`config.mk`:
```
export PLATFORM = ihp-sg13g2
export DESIGN_NAME = ahb_lite_master_flat
export DESIGN_NICKNAME = d
export VERILOG_FILES = /design/src/rtl/ahb_lite_pkg.sv /design/src/rtl/ahb_lite_master_if.sv /design/src/rtl/ahb_lite_master.sv /design/src/flat_wrapper.sv
export SDC_FILE = /design/constraint.sdc
export NUM_CORES = 1
export LEC_CHECK = 0
export BUFFER_PORTS_ARGS = -buffer_cell sg13g2_buf_4
export CAP_MARGIN = 0
export CORE_UTILIZATION = 55
export CTS_CLUSTER_SIZE = 7
export DETAILED_ROUTE_END_ITERATION = 12
export HOLD_SLACK_MARGIN = 0.08
export PLACE_DENSITY = 0.91
export REMOVE_ABC_BUFFERS = 1
export SLEW_MARGIN = 20
export SYNTH_ARGS = -nofsm -noshare
export SYNTH_HDL_FRONTEND = slang
export SYNTH_SLANG_ARGS = --single-unit
export TNS_END_PERCENT = 1
```
`constraint.sdc`:
```
create_clock -name HMASTCLOCK -period 8.9 [get_ports HMASTCLOCK]
set_input_delay 1.335 -clock HMASTCLOCK [delete_from_list [all_inputs] [get_ports HMASTCLOCK]]
set_output_delay 1.335 -clock HMASTCLOCK [all_outputs]
set_load 0.005 [all_outputs]
```
`src/rtl/ahb_lite_pkg.sv`:
```
// Shared AHB-lite encodings, the command record and the legality check used by the master.
package ahb_lite_pkg;

    localparam logic [1:0] HTRANS_IDLE   = 2'b00;
    localparam logic [1:0] HTRANS_BUSY   = 2'b01;
    localparam logic [1:0] HTRANS_NONSEQ = 2'b10;
    localparam logic [1:0] HTRANS_SEQ    = 2'b11;

    localparam logic [2:0] HBURST_SINGLE = 3'b000;

    localparam logic [2:0] HSIZE_BYTE = 3'd0;
    localparam logic [2:0] HSIZE_HALF = 3'd1;
    localparam logic [2:0] HSIZE_WORD = 3'd2;

    localparam logic HRESP_OKAY  = 1'b0;
    localparam logic HRESP_ERROR = 1'b1;

    localparam logic [3:0] HPROT_DEFAULT = 4'b0011;

    typedef struct packed {
        logic        write;
        logic [31:0] addr;
        logic [31:0] wdata;
        logic [2:0]  size;
        logic [3:0]  prot;
    } cmd_t;

    localparam cmd_t CMD_RST = '{write: 1'b0, addr: 32'd0, wdata: 32'd0,
                                 size: HSIZE_BYTE, prot: HPROT_DEFAULT};

    // Sizes above a word and misaligned halfword/word accesses never reach the bus.
    function automatic logic cmd_legal(input logic [2:0] size, input logic [1:0] lsb);
        case (size)
            HSIZE_BYTE: cmd_legal = 1'b1;
            HSIZE_HALF: cmd_legal = (lsb[0] == 1'b0);
            HSIZE_WORD: cmd_legal = (lsb == 2'b00);
            default:    cmd_legal = 1'b0;
        endcase
    endfunction

endpackage

```
`src/rtl/ahb_lite_master_if.sv`:
```
// Command/response handshake plus AHB-lite bus signals of the single-transfer master.
interface ahb_lite_master_if;
    logic        cmd_valid;
    logic        cmd_ready;
    logic        cmd_write;
    logic [31:0] cmd_addr;
    logic [31:0] cmd_wdata;
    logic [2:0]  cmd_size;
    logic [3:0]  cmd_prot;

    logic        rsp_valid;
    logic [31:0] rsp_rdata;
    logic        rsp_err;

    logic [31:0] HADDR;
    logic        HWRITE;
    logic [2:0]  HSIZE;
    logic [2:0]  HBURST;
    logic [3:0]  HPROT;
    logic [1:0]  HTRANS;
    logic [31:0] HWDATA;
    logic [31:0] HRDATA;
    logic        HREADY;
    logic        HRESP;

    modport master (
        input  cmd_valid, cmd_write, cmd_addr, cmd_wdata, cmd_size, cmd_prot,
        input  HRDATA, HREADY, HRESP,
        output cmd_ready, rsp_valid, rsp_rdata, rsp_err,
        output HADDR, HWRITE, HSIZE, HBURST, HPROT, HTRANS, HWDATA
    );

    modport slave (
        output cmd_valid, cmd_write, cmd_addr, cmd_wdata, cmd_size, cmd_prot,
        output HRDATA, HREADY, HRESP,
        input  cmd_ready, rsp_valid, rsp_rdata, rsp_err,
        input  HADDR, HWRITE, HSIZE, HBURST, HPROT, HTRANS, HWDATA
    );
endinterface

```
`src/rtl/ahb_lite_master.sv`:
```
// AHB-lite single-transfer master: one address phase overlapped with one data phase, in-order responses.
// Zero-wait latency accept+3 cycles; cmd_ready drops while the address slot is occupied and stalled.
module ahb_lite_master
    import ahb_lite_pkg::*;
(
    input  logic              HMASTCLOCK,
    input  logic              HRESET,
    ahb_lite_master_if.master bus
);

    localparam logic [2:0] ST_IDLE      = 3'd0;
    localparam logic [2:0] ST_ADDR      = 3'd1;
    localparam logic [2:0] ST_ADDR_DATA = 3'd2;
    localparam logic [2:0] ST_DATA      = 3'd3;
    localparam logic [2:0] ST_ERR2      = 3'd4;

    logic [2:0]  st_q, st_d;
    logic        keep_q, keep_d;
    cmd_t        a_q, a_d;
    logic        d_write_q, d_write_d;
    logic [31:0] hwdata_q, hwdata_d;
    logic        rsp_valid_q, rsp_valid_d;
    logic        rsp_err_q, rsp_err_d;
    logic [31:0] rsp_rdata_q, rsp_rdata_d;

    logic legal, a_vld, d_vld, err2, hresp_err;
    logic a_adv, d_done, err_start, accept;
    logic a_nxt, d_nxt, e_nxt;

    assign legal     = cmd_legal(bus.cmd_size, bus.cmd_addr[1:0]);
    assign hresp_err = (bus.HRESP == HRESP_ERROR);
    assign err2      = (st_q == ST_ERR2);
    assign a_vld     = (st_q == ST_ADDR) || (st_q == ST_ADDR_DATA) || (err2 && keep_q);
    assign d_vld     = (st_q == ST_ADDR_DATA) || (st_q == ST_DATA) || err2;

    // The address phase only moves while no error response is in progress.
    assign a_adv     = a_vld && bus.HREADY && !hresp_err && !err2;
    assign d_done    = d_vld && bus.HREADY;
    assign err_start = d_vld && !err2 && hresp_err && !bus.HREADY;

    assign bus.cmd_ready = legal ? (!a_vld || a_adv) : (st_q == ST_IDLE);
    assign accept        = bus.cmd_valid && bus.cmd_ready;

    assign a_nxt = (a_vld && !a_adv) || (accept && legal);
    assign d_nxt = (d_vld && !d_done) || a_adv;
    assign e_nxt = err_start || (err2 && !d_done);

    always_comb begin
        st_d   = ST_IDLE;
        keep_d = 1'b0;
        if (e_nxt) begin
            st_d   = ST_ERR2;
            keep_d = a_nxt;
        end else begin
            case ({a_nxt, d_nxt})
                2'b10:   st_d = ST_ADDR;
                2'b11:   st_d = ST_ADDR_DATA;
                2'b01:   st_d = ST_DATA;
                default: st_d = ST_IDLE;
            endcase
        end
    end

    always_comb begin
        a_d = a_q;
        if (accept && legal) begin
            a_d = '{write: bus.cmd_write, addr: bus.cmd_addr, wdata: bus.cmd_wdata,
                    size: bus.cmd_size, prot: bus.cmd_prot};
        end
        hwdata_d  = a_adv ? a_q.wdata : hwdata_q;
        d_write_d = a_adv ? a_q.write : d_write_q;
    end

    always_comb begin
        rsp_valid_d = d_done || (accept && !legal);
        rsp_err_d   = rsp_err_q;
        rsp_rdata_d = rsp_rdata_q;
        if (d_done) begin
            rsp_err_d   = hresp_err;
            rsp_rdata_d = d_write_q ? 32'd0 : bus.HRDATA;
        end else if (accept && !legal) begin
            rsp_err_d   = 1'b1;
            rsp_rdata_d = 32'd0;
        end
    end

    always_ff @(posedge HMASTCLOCK or posedge HRESET) begin
        if (HRESET) begin
            st_q        <= ST_IDLE;
            keep_q      <= 1'b0;
            a_q         <= CMD_RST;
            d_write_q   <= 1'b0;
            hwdata_q    <= 32'd0;
            rsp_valid_q <= 1'b0;
            rsp_err_q   <= 1'b0;
            rsp_rdata_q <= 32'd0;
        end else begin
            st_q        <= st_d;
            keep_q      <= keep_d;
            a_q         <= a_d;
            d_write_q   <= d_write_d;
            hwdata_q    <= hwdata_d;
            rsp_valid_q <= rsp_valid_d;
            rsp_err_q   <= rsp_err_d;
            rsp_rdata_q <= rsp_rdata_d;
        end
    end

    // IDLE is forced from HRESP directly so the first error cycle never presents a live NONSEQ.
    assign bus.HTRANS    = (a_vld && !hresp_err && !err2) ? HTRANS_NONSEQ : HTRANS_IDLE;
    assign bus.HADDR     = a_q.addr;
    assign bus.HWRITE    = a_q.write;
    assign bus.HSIZE     = a_q.size;
    assign bus.HPROT     = a_q.prot;
    assign bus.HBURST    = HBURST_SINGLE;
    assign bus.HWDATA    = hwdata_q;
    assign bus.rsp_valid = rsp_valid_q;
    assign bus.rsp_err   = rsp_err_q;
    assign bus.rsp_rdata = rsp_rdata_q;

endmodule

```
`src/flat_wrapper.sv`:
```
// flat-port wrapper written by rule: the top's interface ports become plain ports
module ahb_lite_master_flat import ahb_lite_pkg::*;
  (HMASTCLOCK, HRESET, bus_cmd_valid, bus_cmd_write, bus_cmd_addr, bus_cmd_wdata, bus_cmd_size, bus_cmd_prot, bus_HRDATA, bus_HREADY, bus_HRESP, bus_cmd_ready, bus_rsp_valid, bus_rsp_rdata, bus_rsp_err, bus_HADDR, bus_HWRITE, bus_HSIZE, bus_HBURST, bus_HPROT, bus_HTRANS, bus_HWDATA);
  ahb_lite_master_if bus_i ();
  input  logic HMASTCLOCK;
  input  logic HRESET;
  input wire logic [$bits(bus_i.cmd_valid)-1:0] bus_cmd_valid;
  input wire logic [$bits(bus_i.cmd_write)-1:0] bus_cmd_write;
  input wire logic [$bits(bus_i.cmd_addr)-1:0] bus_cmd_addr;
  input wire logic [$bits(bus_i.cmd_wdata)-1:0] bus_cmd_wdata;
  input wire logic [$bits(bus_i.cmd_size)-1:0] bus_cmd_size;
  input wire logic [$bits(bus_i.cmd_prot)-1:0] bus_cmd_prot;
  input wire logic [$bits(bus_i.HRDATA)-1:0] bus_HRDATA;
  input wire logic [$bits(bus_i.HREADY)-1:0] bus_HREADY;
  input wire logic [$bits(bus_i.HRESP)-1:0] bus_HRESP;
  output wire logic [$bits(bus_i.cmd_ready)-1:0] bus_cmd_ready;
  output wire logic [$bits(bus_i.rsp_valid)-1:0] bus_rsp_valid;
  output wire logic [$bits(bus_i.rsp_rdata)-1:0] bus_rsp_rdata;
  output wire logic [$bits(bus_i.rsp_err)-1:0] bus_rsp_err;
  output wire logic [$bits(bus_i.HADDR)-1:0] bus_HADDR;
  output wire logic [$bits(bus_i.HWRITE)-1:0] bus_HWRITE;
  output wire logic [$bits(bus_i.HSIZE)-1:0] bus_HSIZE;
  output wire logic [$bits(bus_i.HBURST)-1:0] bus_HBURST;
  output wire logic [$bits(bus_i.HPROT)-1:0] bus_HPROT;
  output wire logic [$bits(bus_i.HTRANS)-1:0] bus_HTRANS;
  output wire logic [$bits(bus_i.HWDATA)-1:0] bus_HWDATA;
  assign bus_i.cmd_valid = bus_cmd_valid;
  assign bus_i.cmd_write = bus_cmd_write;
  assign bus_i.cmd_addr = bus_cmd_addr;
  assign bus_i.cmd_wdata = bus_cmd_wdata;
  assign bus_i.cmd_size = bus_cmd_size;
  assign bus_i.cmd_prot = bus_cmd_prot;
  assign bus_i.HRDATA = bus_HRDATA;
  assign bus_i.HREADY = bus_HREADY;
  assign bus_i.HRESP = bus_HRESP;
  assign bus_cmd_ready = bus_i.cmd_ready;
  assign bus_rsp_valid = bus_i.rsp_valid;
  assign bus_rsp_rdata = bus_i.rsp_rdata;
  assign bus_rsp_err = bus_i.rsp_err;
  assign bus_HADDR = bus_i.HADDR;
  assign bus_HWRITE = bus_i.HWRITE;
  assign bus_HSIZE = bus_i.HSIZE;
  assign bus_HBURST = bus_i.HBURST;
  assign bus_HPROT = bus_i.HPROT;
  assign bus_HTRANS = bus_i.HTRANS;
  assign bus_HWDATA = bus_i.HWDATA;
  ahb_lite_master u_core (.HMASTCLOCK(HMASTCLOCK), .HRESET(HRESET), .bus(bus_i));
endmodule
```
==> results of run 1 <==
==> worst paths after layout <==
check                      slack (ns)                  endpoint  cells past startpoint
max                              5.69             bus_cmd_ready                      6
max reg2reg                      6.88      u_core.bus.HADDR[10]                      8
min                              0.27       u_core.bus.HSIZE[2]                      1
min reg2reg                      0.27       u_core.bus.HSIZE[2]                      1
max in group asynchronous        6.53  u_core.bus.rsp_rdata[12]                      6
min in group asynchronous        1.32      u_core.bus.HADDR[26]                      2
==> synthesized netlist by cell type (2+ instances only) <==
| cell type | number |
|---|---|
| buf_1 | 43 |
| buf_16 | 7 |
| dfrbpq_1 | 143 |
| and2_1 | 36 |
| nor3_2 | 2 |
| o21ai_1 | 5 |
| xor2_1 | 2 |
| nand3b_1 | 2 |
| inv_1 | 8 |
| mux2_1 | 98 |
| a22oi_1 | 3 |
| buf_4 | 5 |
| a21oi_1 | 2 |
| nand3_1 | 5 |
| nor2b_1 | 4 |
| nand2b_1 | 3 |
| mux2_2 | 4 |
| buf_8 | 7 |
| nand2_1 | 4 |
| nor2_1 | 6 |
| a21o_1 | 32 |
==> power by group through the flow <==
stage / registers (µW) / clock network (µW) / logic [µW]
6_report: 1340 / 765 / 531
5_1_grt: 1360 / 806 / 574
4_1_cts: 1340 / 771 / 538
3_5_place_dp: 1340 / 0 / 535
3_3_place_gp: 1330 / 0 / 517
2_1_floorplan: 1320 / 0 / 238
==> cell type report <==
cell class | instances | area, µm²
clock buffer | 49 | 1504
clock inverter | 15 | 81.65
fill | 627 | 4030
inverter | 8 | 43.55
multi-input combinational | 211 | 2990
sequential | 143 | 7005
tie | 4 | 29.03
timing repair buffer | 260 | 3455
==> metal layers <==
| layer | global-route usage, % | share of wire [%] |
|---|---|---|
| Metal4 | 0 | 0.85 |
| Metal3 | 15.38 | 46 |
| Metal2 | 24.35 | 53 |
| Metal5 | 0 | 0 |
==> through the flow <==
stage / cells / power (µW) / hold slack (ns) / util (%) / cell area [µm²]
after floorplan: 366 / 1559 / 0.2625 / - / 10070
after global placement: 626 / 1851 / 0.2692 / 70.66 / 13520
after detailed placement: 626 / 1877 / 0.2704 / 70.66 / 13520
after CTS: 690 / 2649 / 0.2791 / 78.94 / 15110
after global routing: 690 / 2739 / 0.2856 / 78.94 / 15110
final: 690 / 2632 / 0.2745 / 78.94 / 15110
==> cells by family (layout without fill, tap and decap cells) <==
family          after synthesis  after routing  synth area share, %
simple gates                 64             64                5.366
other cells                   1              4              0.06645
flops                       143            143                64.14
mux                         102            102                17.01
xor+xnor                      2              2               0.2658
buf+inv                      71            332                8.422
compound gates               43             43                4.733
==> cell usage in the layout (no fill, tap or decap), types with 3 or more instances in the layout <==
cell,synthesis,final
a21o_1,32,32
a22oi_1,3,3
and2_1,36,36
buf_1,43,44
buf_16,7,16
buf_4,5,216
buf_8,7,33
dfrbpq_1,143,143
inv_1,8,23
mux2_1,98,98
mux2_2,4,4
nand2_1,4,4
nand2b_1,3,3
nand3_1,5,5
nor2_1,6,6
nor2b_1,4,4
o21ai_1,5,5
tielo,1,4
==> sequential cells by signal, indices dropped and copies added (netlist names), 3 cells and up <==
signal	flops
u_core.bus.HSIZE	3
u_core.a_q	32
u_core.bus.HADDR	32
u_core.st_q	3
u_core.bus.rsp_rdata	32
u_core.bus.HPROT	4
u_core.bus.HWDATA	32
==> critical path: stages <==
cell	delay, ns
buf_4	0.08
a21oi_2	0.06
o21ai_1	0.15
nand2_1	0.08
o21ai_1	0.06
buf_4	0.12
==> flow_summary.ini, run 1 <==
[timing]
finClkSkew_ns = 0.008563
fmax_ghz = 0.3112
setup_viol = 0
tns_ns = 0
worst_slew_pin_slew_ns = 0.3274
final_hold_viol_count = 0
max_slew_margin_pct = 86.94
fin_ws_ns = 5.686
rsz0062_at_grt = no
min_period_over_period_pct = 36.11
drv_slew = 0
fanout_violations = 1
post-route-min-period_ns = 3.214

[pwr]
switchingPower_uw = 498.9
peakVddDrop_v = 0.001467
switching_share_pct = 18.95
clockPowerShare_pct = 29.1
pwr-share-seq_pct = 50.8
power_frac_comb_pct = 20.2
powerDensity_nw_per_um2 = 174.2
internal-power_uw = 2133
leakage_uw = 0.4279

[worst_setup_path]
critPathLaunchType = input pin
worstSetupStartpoint = bus_cmd_addr[0]
crit_type = input pin to output port
r2r-start = u_core.st_q[1]
arrival_ns = 1.88
critPathCaptureType = output port
crit_fanout = 3
crit_required_ns = 7.57

[yosys]
synthesis.area_um2 = 10920
postSynthCellCount = 426
ys_seq_area_share_pct = 64.14
yosysWarnings = 1
netlist.top_cell.by_area = dfrbpq_1
syn_area_per_cell_um2 = 25.64
ys_types = 26
ys_ff_latch = 143
ys_top_cells_by_area = dfrbpq_1 (64%), mux2_1 (16%), a21o_1 (3.7%)
synth_flop_cell = dfrbpq_1
synth_top_area_share_pct = 64.14

[grt]
grt_max_degree = 17
grt_antenna_before_repair = 0
grtUsageTotal_pct = 9.694
grt_pass1_wl_um = 33720
overflow = 0
grt_pass1_vias = 4465

[clock_tree]
hold_buffers = 0
cts_root_buffer = buf_8
cts_buffers = 49
clk_latency_ns = 0.37
clk_pin_slew_ns = 0.02
clock_path_buffers = 3
cts.sinks = 143
tritoncts = done
cts_setup_buffers = 0
htreeDepth = 5
cts_resized = 0

[floorplan]
io_pins = 221
rows = 36
core_um2 = 19140
start_util_pct = 57.07
die_y_um = 175.9
tap_cells = 0
dieArea_um2 = 30950
die_x_um = 175.9

[layout]
area_growth_pct = 38.32
drive_above_1_share_pct = 39.57
final_nets = 786
antennaDiodeCount = 0

[routing]
wl_metal3_um = 9983
drtPass1Iterations = 4
wl_metal2_um = 11670
vias = 3904
routed_wl_um = 21840
drt_iter0_drc = 131
route.metal4.wl_um = 185
ant_nets = 0
route.detailed.drc = 0
wl_per_cell_um = 31.66
viasPerCell = 5.658

[placed_design]
gp_congestion = 0.5558
pre_cts_ws_ns = 5.693
dp_hpwl_um = 17100
portBuffers = 216

[worst_hold_path]
hold_path.startpoint = u_core.bus.HSIZE[2]
min_path_type = register to register

[status]
outcome = finished with violations
violations = fanout limit

[flow_run]
drv_cap = 0
No activity file was read; power rests on OpenSTA's default activity.
==> run 2: changes to the inputs <==
- CORE_UTILIZATION: 55 -> 51
- PLACE_DENSITY: 0.91 -> 0.85
- clock period: 8.9 -> 3 ns (I/O delays scaled with it)
==> flow_summary.ini, run 2 (synthesis gave the netlist of run 1 again) <==
[layout]
final_nets = 789
final_cells = 693
final_cell_mix = buf_4 (216), dfrbpq_1 (143), mux2_1 (98)
seqCellArea_um2 = 7005
final_common_cell = buf_4
final_area_um2 = 15130
multiInputGateArea_um2 = 2990
fillers = 801
antennaDiodeCount = 0
drive_above_1_share_pct = 39.54
area_growth_pct = 38.54

[grt]
grt_pass1_wl_um = 33650
overflow = 0
grt_max_degree = 17
grtUsageTotal_pct = 9.158
grt_antenna_before_repair = 0
grt_pass1_vias = 4446

[timing]
fin_ws_ns = 1.286
holdWs_ns = 0.2432
rsz0062_at_grt = no
final_hold_viol_count = 0
fmax_ghz = 0.5834
setup_viol = 0
worst_slew_pin_slew_ns = 0.5115
post-route-min-period_ns = 1.714
finClkSkew_ns = 0.007256
max_slew_margin_pct = 79.60
drv_slew = 0
min_period_over_period_pct = 57.14
fanout_violations = 1

[clock_tree]
hold_buffers = 0
tritoncts = done
cts_buffers = 49
cts_setup_buffers = 0
clk_pin_slew_ns = 0.03
clk_latency_ns = 0.36
cts.sinks = 143
clock_path_buffers = 3
cts_root_buffer = buf_8
htreeDepth = 5
cts_resized = 0

[worst_setup_path]
arrival_ns = 1.95
crit_required_ns = 3.24
reg2regPathDepth = 6
critPathCaptureType = register
r2r_slack_ns = 1.29
reg2reg_to = u_core.a_q[38]
crit_type = register to register
crit_fanout = 8
r2r-start = u_core.st_q[1]
critPathLaunchType = register

[worst_hold_path]
holdPathStages = 2
hold_path.startpoint = bus_cmd_prot[0]
min_to = u_core.bus.HPROT[0]
min_path_type = input pin to register

[flow_run]
drv_cap = 0

[routing]
viasPerCell = 5.612
drtPass1Iterations = 4
ant_nets = 0
wl_metal2_um = 11570
route.metal4.wl_um = 215
wl_per_cell_um = 32.02
routed_wl_um = 22190
route.detailed.drc = 0
wl_metal3_um = 10400
vias = 3889
drt_iter0_drc = 192

[pwr]
clockPowerShare_pct = 29.2
internal-power_uw = 6328
p_total_uw = 7810
leakage_uw = 0.5323
power_frac_comb_pct = 20.0
pwr-share-seq_pct = 50.8
switching_share_pct = 18.96
powerDensity_nw_per_um2 = 516.1
peakVddDrop_v = 0.005742
switchingPower_uw = 1481

[floorplan]
die_y_um = 181.3
dieArea_um2 = 32890
io_pins = 221
start_util_pct = 52.11
tap_cells = 0
die_x_um = 181.3
rows = 38
core_um2 = 20960

[placed_design]
dp_hpwl_um = 17390
pre_cts_ws_ns = 1.028
place_area_um2 = 13550
portBuffers = 216
gp_congestion = 0.5847
dp_cells = 629

[status]
violations = fanout limit
outcome = finished with violations
-- run 2: changes by cell type in the layout (fill, tap and decap cells not counted), sizes merged --
cell,before,now
buf,309,312
-- run 2: final cells by class --
class / count / area share (%)
flip-flops and latches: 143 / 46.29
repair buffers: 263 / 22.99
tie cells: 4 / 0.1918
multi-input cells: 211 / 19.76
inverters: 8 / 0.2878
clock buffers: 49 / 9.940
clock inverters: 15 / 0.5396
-- run 2: metal layers --
layer   vias to the layer above  GRT usage, %  part of all wire (%)
Metal4                        0             0                  0.97
Metal1                     2057             -                     -
Metal2                     1781         22.28                    52
Metal5                        -             0                     0
Metal3                       51         15.13                    47
-- run 2: how the worst max path moves through the flow --
| stage | start | cells past startpoint | end |
|---|---|---|---|
| finish | u_core.st_q[1] | 6 | u_core.a_q[38] |
| global placement | bus_cmd_size[0] | 7 | u_core.a_q[16] |
| detailed placement | bus_cmd_size[0] | 7 | u_core.a_q[38] |
| CTS | u_core.st_q[1] | 6 | u_core.a_q[38] |
| global route | u_core.st_q[1] | 6 | u_core.a_q[38] |
| floorplan | bus_cmd_size[0] | 4 | u_core.bus.HADDR[3] |
-- run 2: power by group through the flow --
stage / registers (µW) / logic, µW / clock network (µW)
2_1_floorplan: 3920 / 707 / 0
3_3_place_gp: 3960 / 1530 / 0
3_5_place_dp: 3990 / 1580 / 0
4_1_cts: 3980 / 1590 / 2300
5_1_grt: 4040 / 1680 / 2400
6_report: 3970 / 1560 / 2280
-- run 2: stage by stage --
stage / util [%] / setup TNS (ns)
after global routing: 72.20 / 0
after CTS: 72.20 / 0
after detailed placement: 64.63 / 0
after floorplan: - / -43.68
after global placement: 64.63 / 0
final: 72.20 / 0
-- run 2: critical path, stage by stage, from the launching register on --
cell and delay [ns]:
dfrbpq_1 0.26, xor2_1 0.14, nand3_1 0.11, nand3b_1 0.43, buf_2 0.24, buf_1 0.20, mux2_1 0.19
==> run 3: changes to the inputs <==
- ABC_AREA: unset -> 1
- CORE_UTILIZATION: 51 -> 46
- PLACE_DENSITY: 0.85 -> 0.81
- clock period: 3 -> 1.5 ns (I/O delays scaled with it)
==> flow_summary.ini, run 3 <==
[routing]
ant_nets = 0
route.metal4.wl_um = 761
vias = 5443
drtPass1Iterations = 4
viasPerCell = 5.284
route.detailed.drc = 0
wl_metal3_um = 12170
wl_per_cell_um = 27.38
routed_wl_um = 28200
drt_iter0_drc = 303
wl_metal2_um = 15270

[status]
violations = fanout limit
outcome = finished with violations

[yosys]
synthMostInstantiatedCell = dfrbpq_1
synth-compound-area-share_pct = 12.05
ys_ff_latch = 143
ys_types = 21
synthTopCellsByCount = dfrbpq_1 (143), nand2_1 (113), inv_1 (112)
netlist.top_cell.by_area = dfrbpq_1
postSynthCellCount = 635
synthesis.area_um2 = 10890
synth_comb_area_leader = compound AO/OA/AOI/OAI gates
syn_area_per_cell_um2 = 17.15
synth_top_area_share_pct = 64.33
synth.area.mux_share_pct = 0.3332
yosysWarnings = 1
synth_flop_cell = dfrbpq_1
ys_seq_area_share_pct = 64.33
synthXorXnorAreaFrac_pct = 0.1333
synth-simple-area-share_pct = 11.10
ys_top_cells_by_area = dfrbpq_1 (64%), o21ai_1 (8.9%), nand2_1 (7.5%)

[clock_tree]
cts_buffers = 49
clk_pin_slew_ns = 0.03
cts.sinks = 143
tritoncts = done
clk_latency_ns = 0.36
cts_root_buffer = buf_8
htreeDepth = 5
clock_path_buffers = 3

[layout]
final_nets = 1126
fillers = 876
multiInputGateArea_um2 = 2580
final_cell_mix = buf_4 (222), dfrbpq_1 (142), inv_1 (127)
area_growth_pct = 59.35
final_area_um2 = 17350
antennaDiodeCount = 0
seqCellArea_um2 = 7007
drive_above_1_share_pct = 28.45
final_common_cell = buf_4

[grt]
metal4_usage_pct = 0.1499
grt_max_degree = 17
grtUsageTotal_pct = 10.43
grt_busiest_layer = Metal2
grt_antenna_before_repair = 0
use_metal2_pct = 27.04
metal3_usage_pct = 15.80
grt_pass1_wl_um = 42130
overflow = 0
grt_pass1_vias = 5598

[worst_setup_path]
reg2regPathDepth = 8
crit_required_ns = 1.27
crit_type = input pin to output port
critPathCaptureType = output port
r2r-start = u_core.st_q[1]
crit_fanout = 3
reg2reg_to = u_core.bus.rsp_rdata[0]
r2r_slack_ns = 0.14
arrival_ns = 1.22
critPathLaunchType = input pin

[floorplan]
core_um2 = 23220
die_x_um = 188.9
die_y_um = 188.9
start_util_pct = 46.89
dieArea_um2 = 35670
io_pins = 221
tap_cells = 0
rows = 40

[timing]
worst_slew_pin_slew_ns = 0.2392
final_hold_viol_count = 0
post-route-min-period_ns = 1.449
min_period_over_period_pct = 96.61
fanout_violations = 1
drv_slew = 0
finClkSkew_ns = 0.004520
rsz0062_at_grt = no
tns_ns = 0
fmax_ghz = 0.6901
setup_viol = 0
max_slew_margin_pct = 90.46

[pwr]
power_frac_comb_pct = 23.0
switchingPower_uw = 3602
pwr-share-seq_pct = 49.1
switching_share_pct = 22.04
p_total_uw = 16340
leakage_uw = 0.5713
clockPowerShare_pct = 27.9
internal-power_uw = 12740
peakVddDrop_v = 0.01129
powerDensity_nw_per_um2 = 941.6

[placed_design]
dp_hpwl_um = 18520
place_area_um2 = 14040
gp_congestion = 0.5577
portBuffers = 216

[worst_hold_path]
hold_path.startpoint = bus_HREADY
holdPathStages = 4
min_to = u_core.st_q[1]
min_path_type = input pin to register

[flow_run]
drv_cap = 0
-- run 3: cell count changes after synthesis, sizes merged, moves of 10 or more --
| cell | change |
|---|---|
| a21o | -32 |
| a21oi | +31 |
| and2 | -35 |
| buf | +10 |
| inv | +104 |
| mux2 | -100 |
| nand2 | +109 |
| nor2 | +31 |
| o21ai | +102 |
-- run 3: how the worst max path moves through the flow --
stage | start | endpoint | slack (ns) | depth (start not counted)
2_1_floorplan | bus_cmd_addr[0] | u_core.a_q[38] | -2.37 | 7
3_3_place_gp | bus_cmd_addr[0] | u_core.a_q[22] | 0.18 | 12
3_5_place_dp | bus_cmd_addr[0] | u_core.bus.HADDR[24] | 0.11 | 11
4_1_cts | bus_cmd_size[0] | bus_cmd_ready | 0.03 | 8
5_1_grt | u_core.st_q[1] | u_core.bus.rsp_rdata[0] | 0.0007 | 8
6_report | bus_HRESP | bus_cmd_ready | 0.05 | 6
-- run 3: power by group through the flow --
stage | combinational [µW] | clock (µW) | sequential (µW)
after floorplan | 1240 | 0 | 7970
after global placement | 3370 | 0 | 7990
after detailed placement | 3470 | 0 | 8030
after CTS | 3680 | 4590 | 8020
after global routing | 4100 | 4770 | 8130
final | 3760 | 4560 | 8030
-- run 3: cells by family (layout without fill, tap and decap cells) --
| logic type | Yosys count | count (layout) |
|---|---|---|
| other | 1 | 4 |
| xor gates and xnor gates | 1 | 1 |
| muxes | 2 | 2 |
| AOI/OAI and AO/OA | 141 | 141 |
| buffers and inverters | 185 | 577 |
| DFF | 143 | 143 |
| and+or+nand+nor | 162 | 162 |
-- run 3: timing repair --
| action | CTS | global route |
|---|---|---|
| hold buffers | 103 | 1 |
| setup buffers | 0 | 3 |
| endpoints found under the setup margin | 0 | 54 |
| endpoints found under the hold margin | 103 | 1 |
| resized for setup | 0 | 3 |
-- run 3: final cells by class --
| type | instances | share of cell area, % |
|---|---|---|
| Sequential cell | 143 | 40.38 |
| Tie cell | 4 | 0.1673 |
| Inverter | 112 | 3.513 |
| Multi-Input combinational cell | 306 | 14.87 |
| Clock inverter | 15 | 0.4705 |
| Timing Repair Buffer | 401 | 31.93 |
| Clock buffer | 49 | 8.668 |
-- run 3: layer usage --
layer	vias to the layer above	part of all wire, %
Metal1	2813	-
Metal2	2496	54
Metal3	134	43
Metal4	0	2.7
Metal5	-	0
-- run 3: worst max-delay path, cell delays in order --
cell and delay, ns:
dlygate4sd3_1 0.38, buf_4 0.09, nand2b_2 0.12, o21ai_1 0.16, mux2_1 0.15, buf_4 0.10
-- run 3: stage by stage --
step	setup WS, ns	utilization, %	instances	hold WS (ns)
3_3_place_gp	0.1773	60.44	859	0.2713
3_5_place_dp	0.1143	60.44	859	0.2747
2_1_floorplan	-2.371	-	565	0.2676
5_1_grt	0.0006870	74.72	1030	0.1508
6_report	0.05083	74.72	1030	0.1626
4_1_cts	0.03139	74.51	1026	0.09162
